File: config.mk
export PLATFORM = asap7
export DESIGN_NAME = mc_control_unit
export DESIGN_NICKNAME = d
export VERILOG_FILES = /design/src/rtl/mc_control_unit.sv
export SDC_FILE = /design/constraint.sdc
export NUM_CORES = 1
export LEC_CHECK = 0
export BUFFER_PORTS_ARGS = -buffer_cell BUFx2_ASAP7_75t_R
export CAP_MARGIN = 30
export CELL_PAD_IN_SITES_DETAIL_PLACEMENT = 0
export CELL_PAD_IN_SITES_GLOBAL_PLACEMENT = 1
export CORE_AREA = 1.5 1.5 8.7 8.9
export CORNER = TC
export CTS_CLUSTER_DIAMETER = 10
export DETAILED_ROUTE_END_ITERATION = 10
export DIE_AREA = 0 0 10.2 10.4
export GPL_TIMING_DRIVEN = 1
export HOLD_SLACK_MARGIN = 8.0
export PLACE_DENSITY = 0.9
export SYNTH_ARGS = -nofsm -noshare
export SYNTH_HDL_FRONTEND = slang
export SYNTH_SLANG_ARGS = --single-unit
export TNS_END_PERCENT = 100
File: constraint.sdc
# times in ps, capacitances in fF
create_clock -name clk -period 580 [get_ports clk]
set_clock_uncertainty 5 [all_clocks]
set_input_delay 0 -clock clk [delete_from_list [all_inputs] [get_ports clk]]
set_output_delay 0 -clock clk [all_outputs]
set_load 0.5 [all_outputs]
File: src/rtl/mc_control_unit.sv
// Multicycle MIPS-subset control unit: Moore FSM driving datapath strobes and muxes.
// Latency: outputs are registered and track the state register; FETCH/MRD last MEM_WAIT cycles.
// Backpressure: none; memory is modelled as a fixed MEM_WAIT-cycle read.
// Optional: define EXC_SUPPORT_EN to add the EXC state (illegal opcode / overflow trap).
module mc_control_unit #(
    parameter int MEM_WAIT = 3
) (
    input  logic       clk,
    input  logic       reset,
    input  logic [5:0] OPCode,
    input  logic [5:0] Funct,
    input  logic       Of,
    output logic       PCWrite,
    output logic       PCWriteCond,
    output logic       BranchNe,
    output logic [1:0] PCSource,
    output logic [2:0] IorD,
    output logic       MemWrite,
    output logic       IRWrite,
    output logic       LoadA,
    output logic       LoadB,
    output logic       ALUOutWrite,
    output logic       ALUSrcA,
    output logic [1:0] ALUSrcB,
    output logic [2:0] ALUOp,
    output logic [1:0] RegDst,
    output logic       MemToReg,
    output logic       RegWrite,
    output logic       EPCWrite,
    output logic [1:0] exc_cause,
    output logic       rst_out
);

    // Last counter value of a memory wait phase (MEM_WAIT legal range 1..7).
    localparam logic [2:0] WAIT_LAST = 3'(MEM_WAIT - 1);

    localparam logic [5:0] OP_RTYPE = 6'h00;
    localparam logic [5:0] OP_J     = 6'h02;
    localparam logic [5:0] OP_BEQ   = 6'h04;
    localparam logic [5:0] OP_BNE   = 6'h05;
    localparam logic [5:0] OP_ADDI  = 6'h08;
    localparam logic [5:0] OP_LW    = 6'h23;
    localparam logic [5:0] OP_SW    = 6'h2B;
    localparam logic [5:0] OP_RST   = 6'h3F;

    localparam logic [5:0] FN_ADD = 6'h20;
    localparam logic [5:0] FN_SUB = 6'h22;
    localparam logic [5:0] FN_AND = 6'h24;

    localparam logic [2:0] ALU_IDLE = 3'b000;
    localparam logic [2:0] ALU_ADD  = 3'b001;
    localparam logic [2:0] ALU_SUB  = 3'b010;
    localparam logic [2:0] ALU_AND  = 3'b011;

    // R-type execute and branch are split per operation so every output
    // is a pure function of the state register.
    typedef enum logic [4:0] {
        S_RST,
        S_FETCH,
        S_IRLD,
        S_DECODE,
        S_EXEC_ADD,
        S_EXEC_SUB,
        S_EXEC_AND,
        S_EXEC_I,
        S_WB_R,
        S_WB_I,
        S_BR_EQ,
        S_BR_NE,
        S_JUMP,
        S_MADDR,
        S_MRD,
        S_WB_L,
        S_MWR
`ifdef EXC_SUPPORT_EN
        , S_EXC
`endif
    } state_t;

    typedef struct packed {
        logic       pc_write;
        logic       pc_write_cond;
        logic       branch_ne;
        logic [1:0] pc_source;
        logic [2:0] iord;
        logic       mem_write;
        logic       ir_write;
        logic       load_a;
        logic       load_b;
        logic       alu_out_write;
        logic       alu_src_a;
        logic [1:0] alu_src_b;
        logic [2:0] alu_op;
        logic [1:0] reg_dst;
        logic       mem_to_reg;
        logic       reg_write;
        logic       epc_write;
        logic       rst_out;
    } ctrl_t;

    state_t     state_q, state_d;
    logic [2:0] cnt_q, cnt_d;
    ctrl_t      ctrl_q;
    logic       illegal_op;

`ifdef EXC_SUPPORT_EN
    logic [1:0] exc_q, exc_d;
`else
    logic       unused_of;
    assign unused_of = Of;
`endif

    // Moore output table: anything not named for a state stays 0.
    function automatic ctrl_t ctrl_for(input state_t s);
        ctrl_t c;
        c = '0;
        case (s)
            S_RST: c.rst_out = 1'b1;
            S_FETCH: begin
                c.iord      = 3'b000;
                c.alu_src_a = 1'b0;
                c.alu_src_b = 2'b01;
                c.alu_op    = ALU_ADD;
            end
            S_IRLD: begin
                c.iord      = 3'b000;
                c.alu_src_a = 1'b0;
                c.alu_src_b = 2'b01;
                c.alu_op    = ALU_ADD;
                c.pc_write  = 1'b1;
                c.pc_source = 2'b00;
                c.ir_write  = 1'b1;
            end
            S_DECODE: begin
                c.load_a        = 1'b1;
                c.load_b        = 1'b1;
                c.alu_src_a     = 1'b0;
                c.alu_src_b     = 2'b11;
                c.alu_op        = ALU_ADD;
                c.alu_out_write = 1'b1;
            end
            S_EXEC_ADD, S_EXEC_SUB, S_EXEC_AND: begin
                c.alu_src_a     = 1'b1;
                c.alu_src_b     = 2'b00;
                c.alu_out_write = 1'b1;
                c.alu_op        = (s == S_EXEC_ADD) ? ALU_ADD :
                                  (s == S_EXEC_SUB) ? ALU_SUB : ALU_AND;
            end
            S_EXEC_I, S_MADDR: begin
                c.alu_src_a     = 1'b1;
                c.alu_src_b     = 2'b10;
                c.alu_op        = ALU_ADD;
                c.alu_out_write = 1'b1;
            end
            S_WB_R: begin
                c.reg_write = 1'b1;
                c.reg_dst   = 2'b01;
            end
            S_WB_I: begin
                c.reg_write = 1'b1;
                c.reg_dst   = 2'b00;
            end
            S_BR_EQ, S_BR_NE: begin
                c.alu_src_a     = 1'b1;
                c.alu_src_b     = 2'b00;
                c.alu_op        = ALU_SUB;
                c.pc_write_cond = 1'b1;
                c.pc_source     = 2'b01;
                c.branch_ne     = (s == S_BR_NE);
            end
            S_JUMP: begin
                c.pc_write  = 1'b1;
                c.pc_source = 2'b10;
            end
            S_MRD: c.iord = 3'b001;
            S_WB_L: begin
                c.reg_write  = 1'b1;
                c.reg_dst    = 2'b00;
                c.mem_to_reg = 1'b1;
            end
            S_MWR: begin
                c.iord      = 3'b001;
                c.mem_write = 1'b1;
            end
`ifdef EXC_SUPPORT_EN
            S_EXC: begin
                c.epc_write = 1'b1;
                c.pc_write  = 1'b1;
                c.pc_source = 2'b11;
            end
`endif
            default: c.alu_op = ALU_IDLE;
        endcase
        return c;
    endfunction

    // Next-state logic; the wait counter is zero on every entry into FETCH or MRD.
    always_comb begin
        state_d    = state_q;
        cnt_d      = 3'd0;
        illegal_op = 1'b0;
`ifdef EXC_SUPPORT_EN
        exc_d      = exc_q;
`endif
        case (state_q)
            S_RST:  state_d = S_FETCH;
            S_FETCH: begin
                if (cnt_q == WAIT_LAST) state_d = S_IRLD;
                else                    cnt_d   = cnt_q + 3'd1;
            end
            S_IRLD: state_d = S_DECODE;
            S_DECODE: begin
                case (OPCode)
                    OP_RTYPE: begin
                        case (Funct)
                            FN_ADD:  state_d = S_EXEC_ADD;
                            FN_SUB:  state_d = S_EXEC_SUB;
                            FN_AND:  state_d = S_EXEC_AND;
                            default: illegal_op = 1'b1;
                        endcase
                    end
                    OP_ADDI:      state_d = S_EXEC_I;
                    OP_BEQ:       state_d = S_BR_EQ;
                    OP_BNE:       state_d = S_BR_NE;
                    OP_J:         state_d = S_JUMP;
                    OP_LW, OP_SW: state_d = S_MADDR;
                    OP_RST:       state_d = S_RST;
                    default:      illegal_op = 1'b1;
                endcase
            end
`ifdef EXC_SUPPORT_EN
            S_EXEC_ADD, S_EXEC_SUB: begin
                if (Of) begin
                    state_d = S_EXC;
                    exc_d   = 2'b10;
                end else begin
                    state_d = S_WB_R;
                end
            end
            S_EXEC_I: begin
                if (Of) begin
                    state_d = S_EXC;
                    exc_d   = 2'b10;
                end else begin
                    state_d = S_WB_I;
                end
            end
            S_EXC: state_d = S_FETCH;
`else
            S_EXEC_ADD, S_EXEC_SUB: state_d = S_WB_R;
            S_EXEC_I:               state_d = S_WB_I;
`endif
            S_EXEC_AND: state_d = S_WB_R;
            S_MADDR:    state_d = (OPCode == OP_SW) ? S_MWR : S_MRD;
            S_MRD: begin
                if (cnt_q == WAIT_LAST) state_d = S_WB_L;
                else                    cnt_d   = cnt_q + 3'd1;
            end
            S_WB_R, S_WB_I, S_WB_L, S_BR_EQ, S_BR_NE, S_JUMP, S_MWR:
                state_d = S_FETCH;
            default: state_d = S_RST;
        endcase

        // Undecodable instructions either trap or are dropped without any write.
        if (illegal_op) begin
`ifdef EXC_SUPPORT_EN
            state_d = S_EXC;
            exc_d   = 2'b01;
`else
            state_d = S_FETCH;
`endif
        end
    end

    // State, counter and registered outputs; reset wins over every state.
    always_ff @(posedge clk) begin
        if (reset) begin
            state_q <= S_RST;
            cnt_q   <= 3'd0;
            ctrl_q  <= ctrl_for(S_RST);
`ifdef EXC_SUPPORT_EN
            exc_q   <= 2'b00;
`endif
        end else begin
            state_q <= state_d;
            cnt_q   <= cnt_d;
            ctrl_q  <= ctrl_for(state_d);
`ifdef EXC_SUPPORT_EN
            exc_q   <= exc_d;
`endif
        end
    end

    assign PCWrite     = ctrl_q.pc_write;
    assign PCWriteCond = ctrl_q.pc_write_cond;
    assign BranchNe    = ctrl_q.branch_ne;
    assign PCSource    = ctrl_q.pc_source;
    assign IorD        = ctrl_q.iord;
    assign MemWrite    = ctrl_q.mem_write;
    assign IRWrite     = ctrl_q.ir_write;
    assign LoadA       = ctrl_q.load_a;
    assign LoadB       = ctrl_q.load_b;
    assign ALUOutWrite = ctrl_q.alu_out_write;
    assign ALUSrcA     = ctrl_q.alu_src_a;
    assign ALUSrcB     = ctrl_q.alu_src_b;
    assign ALUOp       = ctrl_q.alu_op;
    assign RegDst      = ctrl_q.reg_dst;
    assign MemToReg    = ctrl_q.mem_to_reg;
    assign RegWrite    = ctrl_q.reg_write;
    assign EPCWrite    = ctrl_q.epc_write;
    assign rst_out     = ctrl_q.rst_out;
`ifdef EXC_SUPPORT_EN
    assign exc_cause   = exc_q;
`else
    assign exc_cause   = 2'b00;
`endif

endmodule

==> impl_metrics.py, run 1 <==
metrics = {
    "finish": {
        "final-instance-count-excl-fill": 277,
        "layout_commonest_cell": "INVx1",
        "antenna_cells": 0,
        "area_growth_pct": 13.68,
        "fin_nets": 242,
        "most-common-layout-cells": "INVx1 (44), BUFx2 (40), DFFHQNx1 (26)",
        "layout-drive-gt1-share_pct": 33.33,
    },
    "floorplanning": {
        "die_h_um": 10.40,
        "die-area_sq_um": 106.1,
        "core_sq_um": 50.42,
        "initial_core_util_pct": 43.96,
        "fp-row-count": 26,
        "dieWidth_um": 10.20,
        "ios": 42,
    },
    "pwr": {
        "pwr-share-comb_pct": 14.6,
        "intPower_uw": 64.54,
        "peakVddDrop_uv": 787.1,
        "clkPwrFrac_pct": 22.9,
        "swShare_pct": 24.97,
        "p_seq_share_pct": 62.5,
        "power_leakage_nw": 22.73,
        "powerDensity_nw_per_um2": 3416,
        "finalPower_uw": 86.05,
        "net-switching-power_uw": 21.49,
    },
    "routing": {
        "totalWireLength_um": 364,
        "wl_per_cell_um": 1.314,
        "route.detailed.drc": 0,
        "initialDrtViolationCount": 14,
        "dr.pass1.iters": 2,
        "vias": 1544,
        "ant_nets": 0,
        "avgViaCountPerCell": 5.574,
    },
    "synth": {
        "synthesis.area_sq_um": 22.16,
        "ys_ff_latch": 26,
        "synth_top_area_share_pct": 34.21,
        "synth.avg_cell_area_sq_um": 0.1131,
        "ys_seq_area_share_pct": 34.21,
        "synth_area_leaders": "DFFHQNx1 (34%), INVx1 (8.7%), NOR2x1 (5.5%)",
        "synthDistinctLibCells": 34,
        "synthCells": 196,
        "yosysWarningCount": 1,
        "synth.largest_area_cell": "DFFHQNx1",
    },
    "status": {
        "status": "completed",
    },
    "critical_path": {
        "crit_type": "flip-flop to flip-flop",
        "max_stage_delay_ps": 88,
        "worst-path-max-fanout": 7,
        "reg2regPathDepth": 9,
        "worstPathArrival_ps": 415,
        "start_kind": "flip-flop",
        "timing.rr.start": "state_q[2]",
        "r2r_slack_ps": 198,
        "critPathMostFrequentCell": "OR3x1",
        "critPathTopFamily": "simple AND/OR/NAND/NOR gates",
        "cp_cell_sequence": "INVx2 -> NAND2x1 -> OR4x1 -> OA21x2 -> OA211x2 -> OR3x1 -> OR3x1 -> OAI21x1 -> BUFx2",
        "cp-end-kind": "flip-flop",
        "cp_num_buf_inv": 2,
        "rr_endpoint": "IorD[0]",
        "required_ps": 613,
        "slowest_stage": "DFFHQNx1",
    },
    "timing": {
        "max_freq_mhz": 2616,
        "slew_headroom_pct": 74.84,
        "whs_ps": 9.056,
        "finalHoldViolations": 0,
        "final-max-slew-violation-count": 0,
        "fin_crit_ps": 382.3,
        "fin_tns_setup_ps": 0,
        "period_share_pct": 65.91,
        "setup_viol": 0,
        "rsz0062_at_grt": "false",
        "tightest_slew_ps": 80.53,
    },
    "grt": {
        "grt_max_degree": 14,
        "grt_util_all_layers_pct": 4.224,
        "grt_first_pass_wirelength_um": 604,
        "overflow": 0,
        "grt_pass1_vias": 1416,
    },
    "clocking": {
        "clk-insertion-delay-late_ps": 48,
        "cts_tree": "built",
        "cts-buffers-inserted": 3,
        "clock-sinks": 26,
        "htreeDepth": 1,
        "post_cts_resized": 0,
        "cts_root_buf": "BUFx2",
        "cts_buffer_depth": 2,
        "cts.clk_slew.worst_paths_ps": 41,
    },
    "min_path": {
        "hp-class": "primary input to flip-flop",
        "min_from": "reset",
        "hold_depth": 5,
        "min_to": "RegWrite",
    },
    "flow_run": {
        "max-cap-violations": 0,
    },
    "placement": {
        "portBuffers": 33,
        "dp.cells": 270,
        "gp_congestion": 0.4851,
        "dp_hpwl_um": 298.8,
    },
}
==> how the worst max path moves through the flow <==
stage	from	endpoint	cells after the start
global route	state_q[2]	IorD[0]	9
CTS	state_q[2]	IorD[0]	9
detailed placement	state_q[2]	IorD[0]	8
finish	state_q[2]	IorD[0]	9
floorplan	state_q[3]	IorD[0]	9
global placement	state_q[2]	IorD[0]	8
==> what timing repair did <==
action | in CTS | in global routing
hold buffers | 4 | 0
hold endpoints to repair | 17 | 0
setup buffers | 0 | 0
==> flip-flops by register name (all words and copies together), names as in the netlist, 2 cells and up <==
name      cells
cnt_q         3
ALUSrcB       2
state_q       5
PCSource      2
ALUOp         2
==> synthesized netlist by cell type <==
library cell  count
BUFx4f            1
OA21x2            8
AOI21x1           2
OR5x1             3
OR3x1             8
AOI22x1           1
INVx2             1
AO21x1            6
INVx1            44
OA211x2           5
XOR2x2            3
NOR2x2            1
BUFx2            10
OR4x1             6
AO221x1           1
OAI21x1           4
AND3x1            9
XNOR2x2           1
BUFx3             1
BUFx6f            5
NAND2x2           1
AND4x1            6
AO21x2            1
NAND2x1           7
TIELOx1           1
AND5x1            2
AND2x4            1
AND3x2            1
AND2x2            7
NAND3x1           1
DFFHQNx1         26
OR2x2             5
AO32x1            3
NOR2x1           14
==> tightest hold or removal path, cell delays in order <==
cell and delay [ps]:
BUFx2 13, BUFx2 16, BUFx2 22, OR3x1 21, NAND2x1 9
==> cells by family (layout without fill, tap and decap cells) <==
| logic type | Yosys count | after routing | synth area share (%) |
|---|---|---|---|
| AO/OA/AOI/OAI | 31 | 31 | 15.20 |
| XOR/XNOR | 4 | 4 | 2.895 |
| buffers and inverters | 62 | 85 | 16.45 |
| flip-flops | 26 | 26 | 34.21 |
| other | 1 | 7 | 0.1974 |
| AND/OR/NAND/NOR | 72 | 72 | 31.05 |
==> power by group through the flow <==
| stage | clock network [mW] | logic (mW) | registers [mW] |
|---|---|---|---|
| floorplan | 0 | 0.0107 | 0.0561 |
| global placement | 0 | 0.0121 | 0.0562 |
| detailed placement | 0 | 0.0122 | 0.0562 |
| CTS | 0.0196 | 0.0125 | 0.0538 |
| global route | 0.0207 | 0.0134 | 0.0539 |
| finish | 0.0197 | 0.0126 | 0.0538 |
==> per-stage QoR <==
step                      setup slack, ps  utilization, %  cell area, sq um
after floorplan                     237.4               -             22.42
after global placement              221.6           48.96             24.68
after detailed placement            221.6           48.96             24.68
after CTS                           198.3           49.97             25.19
after global routing                188.3           49.97             25.19
final                               197.7           49.97             25.19
==> routing by layer <==
layer  up-vias  global-route usage, %  wire length, um  part of all wire, %
M7           -                      0                0                    0
M1         679                      -                -                    -
M6           0                      0                0                    0
M2         778                  9.459              152                   42
M3          67                  7.845              163                   45
M5           0                  2.400               24                  6.6
M4          20                 0.9766               23                  6.3
==> layout make-up <==
type	count	area, sq um
Tap cell	52	1.516
Sequential cell	26	7.582
Inverter	45	1.983
Timing Repair Buffer	37	2.697
Fill cell	272	25.22
Clock buffer	3	0.2187
Tie cell	7	0.3062
Multi-Input combinational cell	107	10.89
(Power assumes the default switching activity.)
==> run 2: changes to the inputs <==
--- a/config.mk
+++ b/config.mk
@@ -5,18 +5,19 @@
 export SDC_FILE = /design/constraint.sdc
 export NUM_CORES = 1
 export LEC_CHECK = 0
+export ABC_AREA = 1
 export BUFFER_PORTS_ARGS = -buffer_cell BUFx2_ASAP7_75t_R
 export CAP_MARGIN = 30
 export CELL_PAD_IN_SITES_DETAIL_PLACEMENT = 0
 export CELL_PAD_IN_SITES_GLOBAL_PLACEMENT = 1
-export CORE_AREA = 1.5 1.5 8.7 8.9
+export CORE_AREA = 1.5 1.5 9.7 9.9
 export CORNER = TC
 export CTS_CLUSTER_DIAMETER = 10
 export DETAILED_ROUTE_END_ITERATION = 10
-export DIE_AREA = 0 0 10.2 10.4
+export DIE_AREA = 0 0 11.2 11.4
 export GPL_TIMING_DRIVEN = 1
 export HOLD_SLACK_MARGIN = 8.0
-export PLACE_DENSITY = 0.9
+export PLACE_DENSITY = 0.85
 export SYNTH_ARGS = -nofsm -noshare
 export SYNTH_HDL_FRONTEND = slang
 export SYNTH_SLANG_ARGS = --single-unit
==> constraint.sdc (replaced) <==
# times in ps, capacitances in fF
create_clock -name clk -period 390 [get_ports clk]
set_clock_uncertainty 5 [all_clocks]
set_input_delay 0 -clock clk [delete_from_list [all_inputs] [get_ports clk]]
set_output_delay 0 -clock clk [all_outputs]
set_load 0.5 [all_outputs]
==> impl_metrics.py, run 2 <==
metrics = {
    "clocking": {
        "htreeDepth": 1,
        "cts_buffer_depth": 2,
        "cts_root_buf": "BUFx2",
        "cts_tree": "built",
        "cts-buffers-inserted": 3,
        "cts.clk_slew.worst_paths_ps": 45,
        "clock-sinks": 26,
        "clk-insertion-delay-late_ps": 50,
    },
    "timing": {
        "period_share_pct": 94.25,
        "max_freq_mhz": 2721,
        "final-max-slew-violation-count": 0,
        "fin_tns_setup_ps": 0,
        "fin_crit_ps": 367.6,
        "setup_viol": 0,
        "tightest_slew_ps": 76.77,
        "rsz0062_at_grt": "false",
        "slew_headroom_pct": 76.01,
        "finalHoldViolations": 0,
        "whs_ps": 12.64,
    },
    "synth": {
        "synth_area_leaders": "DFFHQNx1 (28%), NOR2x1 (11%), INVx1 (9.2%)",
        "synth_common_cells": "INVx1 (57), NOR2x1 (35), DFFHQNx1 (26), NAND2x1 (25), OAI21x1 (17)",
        "ys_ff_latch": 26,
        "synthesis.area_sq_um": 27.18,
        "ys.flop_type": "DFFHQNx1",
        "yosys.area_share.simple_pct": 42.27,
        "synth_comb_area_leader": "simple AND/OR/NAND/NOR gates",
        "synth_compound_area_share_pct": 14.54,
        "async_flop_share_pct": 0,
        "synth_fa_ha_area_share_pct": 0,
        "synth.largest_area_cell": "DFFHQNx1",
        "synth_most_common_cell": "INVx1",
        "synthCells": 252,
        "synth_top_area_share_pct": 27.90,
        "ys_seq_area_share_pct": 27.90,
        "synth_xor_area_share_pct": 0.5901,
        "yosysWarningCount": 1,
        "synthDistinctLibCells": 27,
        "synth.avg_cell_area_sq_um": 0.1078,
    },
    "routing": {
        "wl_per_cell_um": 1.195,
        "vias": 1750,
        "totalWireLength_um": 416,
        "route.m3.wl_um": 204,
        "m4WireLength_um": 17,
        "avgViaCountPerCell": 5.029,
        "dr.pass1.iters": 2,
        "initialDrtViolationCount": 3,
        "ant_nets": 0,
        "wl_m2_um": 176,
        "route.detailed.drc": 0,
    },
    "grt": {
        "use_m4_pct": 0.7891,
        "use_m2_pct": 9.047,
        "grt_pass1_vias": 1773,
        "grt_util_all_layers_pct": 4.204,
        "overflow": 0,
        "grtUsagem3_pct": 8.806,
        "grt_first_pass_wirelength_um": 738,
        "top_usage_layer": "M2",
        "grt_max_degree": 16,
    },
    "finish": {
        "most-common-layout-cells": "INVx1 (57), BUFx2 (40), NOR2x1 (35)",
        "top_regs": "state_q (5), cnt_q (3)",
        "postLayoutCellArea_sq_um": 31.26,
        "area_growth_pct": 15.02,
        "register_area_sq_um": 7.582,
        "layout_commonest_cell": "INVx1",
        "multiInputGateArea_sq_um": 15.60,
        "fillerInstances": 398,
        "layout-drive-gt1-share_pct": 26.04,
        "antenna_cells": 0,
        "largest_reg_flops": 5,
        "largest_register": "state_q",
        "fin_nets": 304,
    },
    "critical_path": {
        "start_kind": "flip-flop",
        "critPathMostFrequentCell": "NOR2x1",
        "cp_num_buf_inv": 2,
        "critPathTopFamily": "simple AND/OR/NAND/NOR gates",
        "worstPathArrival_ps": 404,
        "max_stage_delay_ps": 89,
        "required_ps": 427,
        "cp_cell_sequence": "NOR2x1 -> NAND2x1 -> INVx1 -> OAI21x1 -> OAI21x1 -> NOR2x2 -> NOR2x2 -> NOR2x1 -> NOR2x1 -> AOI21x1 -> BUFx2",
        "cp-end-kind": "flip-flop",
        "crit_type": "flip-flop to flip-flop",
        "slowest_stage": "DFFHQNx1",
        "worst-path-max-fanout": 7,
    },
    "pwr": {
        "finalPower_uw": 144.8,
        "power_leakage_nw": 27.12,
        "peakVddDrop_uv": 1127,
        "powerDensity_nw_per_um2": 4631,
    },
    "placement": {
        "placedInstanceArea_sq_um": 30.68,
        "gp_congestion": 0.5265,
        "dp_hpwl_um": 375.5,
        "portBuffers": 33,
    },
    "status": {
        "status": "completed",
    },
    "flow_run": {
        "max-cap-violations": 0,
    },
    "floorplanning": {
        "core_sq_um": 66.05,
        "die_h_um": 11.40,
        "fp-row-count": 30,
        "dieWidth_um": 11.20,
        "initial_core_util_pct": 41.15,
        "ios": 42,
        "die-area_sq_um": 127.7,
    },
    "min_path": {
        "hp-class": "primary input to flip-flop",
    },
}
## run 2: cell types whose count changed after synthesis, moves of 9 or more
cell	before	now
NAND3x1	1	10
OAI21x1	4	17
INVx1	44	57
NOR2x1	14	35
AOI21x1	2	13
NAND2x1	7	25
## run 2: final timing paths
| path | start | endpoint | slack (ps) | cells past startpoint |
|---|---|---|---|---|
| max | state_q[0] | ALUOutWrite | 22 | 11 |
| min | OPCode[3] | state_q[3] | 13 | 5 |
| max reg2reg | state_q[0] | ALUOutWrite | 22 | 11 |
| min reg2reg | cnt_q[1] | cnt_q[1] | 62 | 2 |
## run 2: power breakdown
part	total, mW	internal [mW]	switching, mW
clock network	0.0329	0.00913	0.0237
registers	0.0817	0.0803	0.00148
logic	0.0301	0.0111	0.0190
## run 2: cells by family (layout without fill, tap and decap cells)
family | after synthesis | in the layout
AO/OA/AOI/OAI | 35 | 35
XOR/XNOR | 1 | 1
flip-flops | 26 | 26
other | 1 | 7
buffers and inverters | 77 | 107
AND/OR/NAND/NOR | 112 | 112
## run 2: final cells by class
cell class | count | share of cell area (%)
flip-flops and latches | 26 | 24.25
inverters | 66 | 9.701
multi-input cells | 148 | 49.91
clock inverters | 1 | 0.2332
well taps | 60 | 5.597
clock buffers | 3 | 0.6996
tie cells | 7 | 0.9795
repair buffers | 37 | 8.629
## run 2: routing by layer
layer	up-vias	part of all wire [%]
M5	0	4.3
M3	56	49
M6	0	0
M1	811	-
M7	-	0
M2	861	42
M4	22	4.1
## run 2: repair_timing
item                      CTS  global route
hold buffers                4             0
hold endpoints to repair   18             0
resized for setup           0             0
setup buffers               0             0
## run 2: through the flow
stage	cells	util, %	setup slack (ps)
2_1_floorplan	258	-	63.03
3_3_place_gp	340	46.45	34.79
3_5_place_dp	340	46.45	32.05
4_1_cts	348	47.33	20.95
5_1_grt	348	47.33	3.697
6_report	348	47.33	22.43
## run 2: tightest hold or removal path, delay by kind of cell
family	cells	cell delay, ps
AOI/OAI and AO/OA	1	16
buffers and inverters	1	22
and+or+nand+nor	3	50
==> run 3: changes to the inputs <==
--- a/config.mk
+++ b/config.mk
@@ -10,15 +10,15 @@
 export CAP_MARGIN = 30
 export CELL_PAD_IN_SITES_DETAIL_PLACEMENT = 0
 export CELL_PAD_IN_SITES_GLOBAL_PLACEMENT = 1
-export CORE_AREA = 1.5 1.5 9.7 9.9
+export CORE_AREA = 1.5 1.5 10.1 9.5
 export CORNER = TC
 export CTS_CLUSTER_DIAMETER = 10
 export DETAILED_ROUTE_END_ITERATION = 10
-export DIE_AREA = 0 0 11.2 11.4
+export DIE_AREA = 0 0 11.6 11
 export GPL_TIMING_DRIVEN = 1
 export HOLD_SLACK_MARGIN = 8.0
 export PLACE_DENSITY = 0.85
 export SYNTH_ARGS = -nofsm -noshare
 export SYNTH_HDL_FRONTEND = slang
 export SYNTH_SLANG_ARGS = --single-unit
-export TNS_END_PERCENT = 100
+export TNS_END_PERCENT = 30
==> impl_metrics.py, run 3 (synthesis gave the netlist of run 2 again) <==
metrics = {
    "routing": {
        "dr.pass1.iters": 4,
        "route.detailed.drc": 0,
        "totalWireLength_um": 417,
        "ant_nets": 0,
        "initialDrtViolationCount": 23,
        "wl_per_cell_um": 1.205,
        "avgViaCountPerCell": 5.064,
        "vias": 1752,
    },
    "timing": {
        "final-max-slew-violation-count": 0,
        "period_share_pct": 94.06,
        "finalHoldViolations": 0,
        "whs_ps": 12.98,
        "setup_viol": 0,
        "tightest_slew_ps": 77.67,
        "fin_tns_setup_ps": 0,
        "fin_crit_ps": 366.8,
        "rsz0062_at_grt": "false",
        "max_freq_mhz": 2726,
        "slew_headroom_pct": 75.73,
    },
    "finish": {
        "largest_register": "state_q",
        "final-instance-count-excl-fill": 346,
        "largest_reg_flops": 5,
        "area_growth_pct": 14.97,
        "antenna_cells": 0,
        "final_util_pct": 46.48,
        "most-common-layout-cells": "INVx1 (57), BUFx2 (40), NOR2x1 (35)",
        "layout_commonest_cell": "INVx1",
        "top_regs": "state_q (5), cnt_q (3)",
        "fin_nets": 304,
        "layout-drive-gt1-share_pct": 26.04,
    },
    "grt": {
        "grt_max_degree": 15,
        "overflow": 0,
        "grt_first_pass_wirelength_um": 715,
        "grt_util_all_layers_pct": 4.160,
        "grt_pass1_vias": 1674,
    },
    "critical_path": {
        "worst-path-max-fanout": 7,
        "cp_num_buf_inv": 2,
        "crit_type": "flip-flop to flip-flop",
        "start_kind": "flip-flop",
        "critPathMostFrequentCell": "NOR2x1",
        "max_stage_delay_ps": 88,
        "slowest_stage": "DFFHQNx1",
        "critPathTopFamily": "simple AND/OR/NAND/NOR gates",
        "cp_cell_sequence": "NOR2x1 -> NAND2x1 -> INVx1 -> OAI21x1 -> OAI21x1 -> NOR2x2 -> NOR2x2 -> NOR2x1 -> NOR2x1 -> AOI21x1 -> BUFx2",
        "cp-end-kind": "flip-flop",
        "worstPathArrival_ps": 403,
        "required_ps": 426,
    },
    "status": {
        "status": "completed",
    },
    "pwr": {
        "peakVddDrop_uv": 1512,
        "power_leakage_nw": 27.18,
        "powerDensity_nw_per_um2": 4720,
        "finalPower_uw": 147.5,
    },
    "clocking": {
        "cts-buffers-inserted": 3,
        "clk-insertion-delay-late_ps": 51,
        "cts_tree": "built",
        "cts.clk_slew.worst_paths_ps": 43,
        "cts_buffer_depth": 2,
        "cts_root_buf": "BUFx2",
        "htreeDepth": 1,
        "postCtsSetupBuffers": 0,
        "clock-sinks": 26,
    },
    "floorplanning": {
        "ios": 42,
        "dieWidth_um": 11.60,
        "initial_core_util_pct": 40.43,
        "die-area_sq_um": 127.6,
        "die_h_um": 11,
        "fp-row-count": 29,
        "core_sq_um": 67.23,
    },
    "placement": {
        "portBuffers": 33,
        "gp_congestion": 0.5231,
        "dp_hpwl_um": 372.1,
        "dp.cells": 338,
    },
    "min_path": {
        "hp-class": "primary input to flip-flop",
    },
    "flow_run": {
        "max-cap-violations": 0,
    },
}
## run 3: cell types whose count changed in the layout (fill, tap and decap cells not counted)
cell	delta
INVx3	-1
BUFx4f	+1
## run 3: final cells by class
| class | instances | area, sq um |
|---|---|---|
| Fill cell | 395 | 35.98 |
| Multi-Input combinational cell | 148 | 15.60 |
| Sequential cell | 26 | 7.582 |
| Inverter | 66 | 3.033 |
| Timing Repair Buffer | 37 | 2.697 |
| Tap cell | 58 | 1.691 |
| Clock buffer | 4 | 0.3353 |
| Tie cell | 7 | 0.3062 |
## run 3: tightest hold or removal path, stage by stage
cell and delay (ps):
BUFx2 22, OR3x1 24, NAND2x1 13, AOI21x1 16
NOR2x1 13
## run 3: per-layer routing
metal	global-route usage, %	vias to the layer above	routed length (um)
M1	-	811	-
M3	7.999	53	196
M2	9.422	868	172
M5	1.152	0	14
M4	1.680	20	34
M6	0	0	0
M7	0	-	0
## run 3: stage by stage
step           area (sq um)  worst slack, ps
6_report              31.24            23.16
3_3_place_gp          30.62            35.07
5_1_grt               31.24            2.933
4_1_cts               31.24            21.90
2_1_floorplan         27.44            63.03
3_5_place_dp          30.62            34.11
## run 3: report_power, final
part | total [mW] | internal [mW] | switching, mW
clock network | 0.0356 | 0.0127 | 0.0229
logic | 0.0301 | 0.0111 | 0.0190
registers | 0.0818 | 0.0803 | 0.00149
total | 0.147 | 0.104 | 0.0434
## run 3: repair_timing
item / 4_1_cts / 5_1_grt
gates resized for setup: 0 / 0
hold buffers: 4 / 0
setup endpoints to repair: 0 / 0
endpoints found under the hold margin: 18 / 0
## run 3: worst paths after layout
path | from | end | slack, ps | cells past startpoint
worst max-delay path | state_q[0] | ALUOutWrite | 23 | 11
worst min-delay path | OPCode[3] | state_q[3] | 13 | 5
worst max register to register | state_q[0] | ALUOutWrite | 23 | 11
worst min register to register | cnt_q[1] | cnt_q[1] | 63 | 2
